File: src/rtl/refill_arbiter_pkg.sv
// Shared definitions for the refill arbiter and the two cache miss controllers
// that sit in front of it: FSM encodings, grant codes and default geometry.
package refill_arbiter_pkg;

  localparam int ADDR_W_DEF     = 20;
  localparam int DATA_W_DEF     = 32;
  localparam int LINE_WORDS_DEF = 4;

  typedef enum logic [1:0] {
    ST_IDLE = 2'd0,
    ST_REQ  = 2'd1,
    ST_XFER = 2'd2
  } state_e;

  // Port ownership: 0 = icache, 1 = dcache.
  localparam logic GNT_I = 1'b0;
  localparam logic GNT_D = 1'b1;

endpackage

File: src/rtl/refill_arbiter_rr_arb2.sv
// Two-way round-robin picker. req[0] is the icache, req[1] the dcache.
// When both request, the one that did not own the last fill wins.
module rr_arb2
  import refill_arbiter_pkg::*;
(
  input  logic [1:0] req,
  input  logic       last,
  output logic       gnt,
  output logic       any
);

  assign any = |req;

  // Pick the winner; a lone requester always wins, a tie goes against last.
  always_comb begin
    // NOTE: every output of a combinational block gets a default first, so no
    // path through the case leaves it unassigned and a latch is never inferred.
    gnt = GNT_I;
    case (req)
      2'b10:   gnt = GNT_D;
      2'b11:   gnt = (last == GNT_D) ? GNT_I : GNT_D;
      default: gnt = GNT_I;
    endcase
  end

endmodule

File: src/rtl/refill_arbiter.sv
// Shares one external refill port between the icache and dcache miss
// controllers. One line fill at a time: IDLE picks a requester, REQ presents
// its address to memory until accepted, XFER routes LINE_WORDS beats back.
module refill_arbiter
  import refill_arbiter_pkg::*;
#(
  parameter int ADDR_W     = ADDR_W_DEF,
  parameter int DATA_W     = DATA_W_DEF,
  parameter int LINE_WORDS = LINE_WORDS_DEF
) (
  input  logic              hclk,
  input  logic              hreset,
  input  logic              i_req,
  input  logic [ADDR_W-1:0] i_addr,
  output logic              i_ack,
  output logic              i_valid,
  output logic [DATA_W-1:0] i_data,
  input  logic              d_req,
  input  logic [ADDR_W-1:0] d_addr,
  output logic              d_ack,
  output logic              d_valid,
  output logic [DATA_W-1:0] d_data,
  output logic              m_req,
  output logic [ADDR_W-1:0] m_addr,
  input  logic              m_ack,
  input  logic              m_valid,
  input  logic [DATA_W-1:0] m_data,
  output logic              busy,
  output logic              grant_d,
  output logic              proto_err
);

  localparam int CNT_W = $clog2(LINE_WORDS);
  localparam logic [CNT_W-1:0] LAST_BEAT = CNT_W'(LINE_WORDS - 1);

  state_e             state_q,     state_d;
  logic [ADDR_W-1:0]  m_addr_q,    m_addr_d;
  logic               grant_d_q,   grant_d_d;
  logic               rr_last_q,   rr_last_d;
  logic [CNT_W-1:0]   beat_cnt_q,  beat_cnt_d;
  logic               proto_err_q, proto_err_d;

  logic pick_d;
  logic pick_any;

  rr_arb2 u_rr_arb2 (
    .req  ({d_req, i_req}),
    .last (rr_last_q),
    .gnt  (pick_d),
    .any  (pick_any)
  );

  // Next-state logic for the fill sequence, grant, address and beat counter.
  always_comb begin
    state_d     = state_q;
    m_addr_d    = m_addr_q;
    grant_d_d   = grant_d_q;
    rr_last_d   = rr_last_q;
    beat_cnt_d  = beat_cnt_q;
    proto_err_d = proto_err_q | (m_valid & (state_q != ST_XFER));
    case (state_q)
      ST_IDLE: begin
        if (pick_any) begin
          m_addr_d  = (pick_d == GNT_D) ? d_addr : i_addr;
          grant_d_d = pick_d;
          state_d   = ST_REQ;
        end
      end
      ST_REQ: begin
        // Requests are not looked at here: a dropped req cannot abort the fill.
        if (m_ack) begin
          beat_cnt_d = '0;
          state_d    = ST_XFER;
        end
      end
      ST_XFER: begin
        if (m_valid) begin
          beat_cnt_d = beat_cnt_q + CNT_W'(1);
          if (beat_cnt_q == LAST_BEAT) begin
            rr_last_d = grant_d_q;
            state_d   = ST_IDLE;
          end
        end
      end
      default: state_d = ST_IDLE;
    endcase
  end

  // State registers; reset aborts any fill and hands the first tie to the icache.
  always_ff @(posedge hclk or posedge hreset) begin
    if (hreset) begin
      state_q     <= ST_IDLE;
      m_addr_q    <= '0;
      grant_d_q   <= GNT_I;
      rr_last_q   <= GNT_D;
      beat_cnt_q  <= '0;
      proto_err_q <= 1'b0;
    end else begin
      // NOTE: non-blocking assignments so every flop samples the values from
      // before this edge, independent of statement order.
      state_q     <= state_d;
      m_addr_q    <= m_addr_d;
      grant_d_q   <= grant_d_d;
      rr_last_q   <= rr_last_d;
      beat_cnt_q  <= beat_cnt_d;
      proto_err_q <= proto_err_d;
    end
  end

  // Outputs decode registered state only; req inputs never reach them directly.
  assign m_req     = (state_q == ST_REQ);
  assign busy      = (state_q != ST_IDLE);
  assign m_addr    = m_addr_q;
  assign grant_d   = grant_d_q;
  assign proto_err = proto_err_q;

  assign i_ack   = m_ack & m_req & (grant_d_q == GNT_I);
  assign d_ack   = m_ack & m_req & (grant_d_q == GNT_D);
  assign i_valid = m_valid & (state_q == ST_XFER) & (grant_d_q == GNT_I);
  assign d_valid = m_valid & (state_q == ST_XFER) & (grant_d_q == GNT_D);
  assign i_data  = m_data;
  assign d_data  = m_data;

endmodule

File: config.mk
export PLATFORM = asap7
export DESIGN_NAME = refill_arbiter
export DESIGN_NICKNAME = d
export VERILOG_FILES = /design/src/rtl/refill_arbiter_pkg.sv /design/src/rtl/refill_arbiter_rr_arb2.sv /design/src/rtl/refill_arbiter.sv
export SDC_FILE = /design/constraint.sdc
export NUM_CORES = 1
export LEC_CHECK = 0
export BUFFER_PORTS_ARGS = -buffer_cell BUFx4_ASAP7_75t_R
export CAP_MARGIN = 15
export CORE_MARGIN = 2.5
export CORE_UTILIZATION = 42
export CORNER = BC
export CTS_BUF_LIST = BUFx4_ASAP7_75t_R BUFx8_ASAP7_75t_R BUFx16f_ASAP7_75t_R
export CTS_CLUSTER_SIZE = 40
export DETAILED_ROUTE_END_ITERATION = 10
export MAX_ROUTING_LAYER = M5
export PLACE_DENSITY = 0.83
export SLEW_MARGIN = 20
export SYNTH_ARGS = -nofsm -noshare
export SYNTH_HDL_FRONTEND = slang
export SYNTH_SLANG_ARGS = --single-unit
File: constraint.sdc
# times in ps, capacitances in fF
create_clock -name hclk -period 170 [get_ports hclk]
set_clock_uncertainty 10 [all_clocks]
set_input_delay 25.5 -clock hclk [delete_from_list [all_inputs] [get_ports hclk]]
set_output_delay 25.5 -clock hclk [all_outputs]
set_load 1 [all_outputs]
# After elaboration in Yosys (flattened, before gate mapping)
# Index checks and enable logic that the tools add are counted.
[word_totals]
inputBits = 78
out_inout_bits = 92
register_bits = 27
[op_classes]
add_sub_neg = 1
n_bitwise = 9
n_eq_ne = 10
reduce_logical = 8
muxes = 11
[op_table]
columns = ["cell", "n"]
rows = [
  ["20-bit two-way mux", 1],
  ["2-bit two-way mux", 6],
  ["2-bit equality test (second input constant)", 4],
  ["2-bit inequality test (second input constant)", 4],
  ["1-bit bitwise AND", 7],
  ["2-bit case mux with 3 select lines", 1],
  ["3-bit AND reduction", 2],
  ["2-bit case mux with 2 select lines", 1],
  ["4-bit AND reduction", 1],
  ["2-bit nonzero test", 2],
  ["2-bit by 1-bit adder with 2-bit output (second input constant)", 1],
  ["2-bit by 1-bit equality test with 1-bit output (second input constant)", 1],
  ["2-bit zero test", 1],
  ["2-bit by 1-bit inequality test with 1-bit output (second input constant)", 1],
  ["1-bit case mux with 2 select lines", 1],
  ["2-bit AND reduction", 1],
  ["2-bit OR reduction", 1],
  ["1-bit two-way mux", 1],
  ["1-bit NOT", 1],
  ["1-bit OR", 1],
]

# Depth between registers and ports, before layout
[logic_depth]
word_depth = 4
ltp_mapped = 6
depth_no_buf = 4

# Hierarchy
# From an unflattened synthesis, not the netlist that was laid out.
[hier_totals]
cells_unflattened = 239
hier_area_um2 = 27.279
[modules_own_cells]
columns = ["module", "area_each_um2", "n_inst", "cells_per_inst", "seq_area_each_um2"]
rows = [
  ["refill_arbiter", 27.017, 1, 236, 10.235],
  ["rr_arb2", 0.262, 1, 3, 0.000],
]

# Worst setup path after synthesis
# No wires, ideal clock.
[synth_timing]
kind = "reg2reg"
start = "register state_q[1]"
end = "register m_addr_q[0], in the netlist m_addr[0]"
t_required_ps = 144.6
arrival_time_ps = 139.0
slack_ps = 5.6
setup_ps = 15.4
period_less_slack_ps = 164.4
path_buffers = 2
path_stages_with_launch = 7
path_cell_list = "DFFASRHQNx1 -> NAND2x2 -> AO21x1 -> BUFx6f -> BUFx12f -> AOI21x1 -> AOI22x1"
[synth_via]
elab_chain_cells = 2
[synth_rtl]
columns = ["element", "line_no", "source"]
rows = [
  ["from (decl)", "refill_arbiter.sv:36", "state_e state_q, state_d;"],
  ["from (signal assigned)", "refill_arbiter.sv:101", "state_q <= state_d;"],
  ["2-bit zero test", "refill_arbiter.sv:61", "case (state_q)"],
  ["2-bit AND reduction (no line)", "n/a", ""],
  ["to (signal assigned)", "refill_arbiter.sv:102", "m_addr_q <= m_addr_d;"],
  ["to (decl)", "refill_arbiter.sv:37", "logic [ADDR_W-1:0] m_addr_q, m_addr_d;"],
]
# Every way passes these cells.
# A chain may end at the register's enable or synchronous reset.

# Worst setup path in the final report
[layout_timing]
start = "register state_q[1]"
end = "output d_ack"
[layout_via]
elab_chain_cells = 3
[layout_rtl]
columns = ["element", "line_no", "source"]
rows = [
  ["2-bit by 1-bit equality test with 1-bit output", "refill_arbiter.sv:111", "assign m_req = (state_q == ST_REQ);"],
  ["1-bit bitwise AND (2 in a row)", "refill_arbiter.sv:118", "assign d_ack = m_ack & m_req & (grant_d_q == GNT_D);"],
  ["to (decl)", "refill_arbiter.sv:20", "output logic d_ack,"],
]
# Every way passes these cells.

==> results.md <==
- Yosys cell types: 21
- DRC: 0
- Die area: 171 sq um
- RR Startpoint: state_q[1]$_DFFE_PP0P_
- Min Hold Slack: 3.80 ps
- Worst reg2reg setup slack: -9 ps
- Worst-margin pin slew: 42.5 ps
- Fin. Hold Viols: 0
- Synthesis Warnings: 1
- Max Slew Vio Count: 0
- Yosys top cell by area: DFFASRHQNx1
- Total number of vias: 2211
- Sequential share of the synthesized area: 37.5%
- Routed M3 length: 339 microns
- Failing checks: negative setup slack
- Diode count: 0
- Min Tclk post-route: 193 ps
- Post-DR wirelength/cell: 1.95 microns
- Share of cells above drive strength 1: 52.0%
- Clock insertion delay at the later pin of the skew report: 41 ps
- FF-to-FF End: beat_cnt_q[1]$_DFFE_PP0P_
- Worst setup path end: d_ack
- Yosys top cell area share: 37.5%
- Routed wire length: 750 microns
- Post-Layout Cell Count: 385
- Routability cong.: 0.551
- Syn-to-layout area delta: 46.2%
- Die width: 13.1 microns
- Slowest stage delay, CP: 51 ps
- Worst Reg2Reg Path Length in Cells: 6
- Area contributors post-synth: DFFASRHQNx1, BUFx2, AOI22x1, AOI21x1, NAND2x1
- Commonest non-fill, non-tap cell in the layout: BUFx4
- Pre-antenna DRT Iters: 3
- CTS root buf: BUFx4
- Relative slew margins: 86.7%
- CP max-delay cell: DFFASRHQNx1
- Kind of critical path: reg -> out
- Htree depth: 1
- CP arrival: 157 ps
- Worst setup EP type: output pin
- Max Freq: 5180 MHz
- Maxcap violations: 0
- Synth Register Bits: 27
- Peak VDD IR: 8910 uV
- Period Utilization, post-route: 113%
- Net count, final: 406
- CP delay by family, top: flip-flops
- Mapped Cells: 220
- Critical path startpoint category: register
- Status: complete, but fails checks
- Initial drt markers: 67
- Wire length on M4: 123 microns
- Critical path peak fanout: 3
- Most frequent cells in the layout: BUFx4, BUFx2, INVx1, DFFASRHQNx1, TIEHIx1
- Clk sink count: 27
- Cells along the critical path: BUFx3 -> AND3x4 -> AND2x4 -> BUFx6f
- Vias/cell: 5.74
- Overflow after GRT: 0
- PD cells: 41900 nW/um^2
- Leak: 22.9 nW
- CTS buffer count: 3
- WP buf/inv: 2
- Hold WC Path Type: in -> reg
- Overall die height: 13.1 microns
- Cell Rows: 29
- Avg Cell Area, Syn: 0.124 sq um
- Final HPWL DP: 529 microns
- M2 Routed Length: 229 microns
- Mapped cell area: 27.3 sq um
- Fillers: 298
- Initial Util: 43.7%
- Crit path launch: state_q[1]$_DFFE_PP0P_
- Highest metal used: M5
- Placed instance count: 315
- CTS Buffer Depth: 2
- RSZ-0062 raised after global routing: true
- Vias in the first global route: 2131
- DRT antenna net count: 0
- Endpoints failing setup: 26
- I/O pin cnt: 170
- Clock transition at path regs: 21 ps
- Gr usage total: 6.62%
- Post-route setup slack: -22.9 ps
- Crit path depth: 4
- Setup_tns: -194 ps
- Core footprint: 62.6 sq um
- # port buffers: 73
- CTS tree: done
- Largest net degree at the start of global routing: 21
- First-pass GRT wire length: 1110 microns
- Worst Path Required: 135 ps
cell type report:
| class | instances | area (sq um) | area share, % |
|---|---|---|---|
| repair buffers | 150 | 14.8 | 37.1 |
| multi-input cells | 89 | 10.3 | 25.8 |
| inverters | 30 | 1.36 | 3.39 |
| clock buffers | 3 | 0.306 | 0.766 |
| clock inverters | 1 | 0.0583 | 0.146 |
| well taps | 58 | 1.69 | 4.23 |
| tie cells | 27 | 1.18 | 2.96 |
| flip-flops and latches | 27 | 10.2 | 25.6 |
what timing repair did:
action | 4_1_cts | 5_1_grt
resized for setup | 26 | 16
hold buffers | 44 | 0
hold endpoints to repair | 27 | 0
cloned | 0 | 3
pin swaps | 2 | 3
setup buffers | 7 | 13
setup endpoints to repair | 5 | 30
routing by layer:
| layer | vias to the layer above | GRT usage [%] |
|---|---|---|
| M7 | - | - |
| M6 | 0 | - |
| M5 | 0 | 2.39 |
| M4 | 131 | 3.91 |
| M3 | 141 | 9.64 |
| M2 | 1116 | 9.14 |
| M1 | 823 | - |
worst min-delay path: stages:
cell and delay, ps:
BUFx2 10, BUFx4 17, AOI21x1 8, AOI22x1 7
synth_stat cells:
library cell,instances
BUFx2,67
OAI21x1,3
BUFx12f,2
INVx1,29
AO21x1,4
BUFx4,1
OA211x2,1
OR3x1,5
DFFASRHQNx1,27
TIEHIx1,1
AOI22x1,20
AND2x2,6
NOR2x1,1
BUFx6f,3
AND3x1,3
OA21x2,1
AOI21x1,21
NAND2x1,22
AND4x1,1
NAND2x2,1
INVx2,1
worst min-delay path by stage:
stage,slack [ps],cells after the start,from,end
finish,4,4,d_addr[7],m_addr[7]$_DFFE_PP0P_
global route,3,4,d_addr[19],m_addr[19]$_DFFE_PP0P_
CTS,4,4,d_addr[7],m_addr[7]$_DFFE_PP0P_
detailed placement,28,1,proto_err$_DFF_PP0_,proto_err$_DFF_PP0_
global placement,27,1,proto_err$_DFF_PP0_,proto_err$_DFF_PP0_
floorplan,19,2,m_valid,proto_err$_DFF_PP0_
state kept, by name, indices dropped and copies added, names as in the netlist:
name / flops
beat_cnt_q: 2
grant_d: 1
m_addr: 20
rr_last_q: 1
state_q: 2
proto_err: 1
stage by stage:
stage | cell area (sq um) | power [W] | worst slack [ps] | util, %
CTS | 38.0 | 0.00152 | -28.5 | 60.8
global route | 39.9 | 0.00174 | -27.8 | 63.8
detailed placement | 32.8 | 0.00129 | 3.86 | 52.4
global placement | 32.8 | 0.00128 | 5.12 | 52.4
floorplan | 28.5 | 0.00105 | 5.60 | -
finish | 39.9 | 0.00167 | -22.9 | 63.8
cells by family after synthesis:
group                  synth area share, %
other                                0.160
DFF                                   37.5
and+or+nand+nor                       12.8
AOI/OAI and AO/OA                     23.0
buffers and inverters                 26.6
power breakdown:
part | internal, W | switching (W) | leakage, nW | total [W]
logic | 0.000611 | 0.000443 | 19.4 | 0.00105
registers | 0.000406 | 0.0000968 | 3.25 | 0.000503
clock network | 0.0000448 | 0.0000723 | 0.261 | 0.000117
Note: power is estimated with default switching activity, not from simulation.
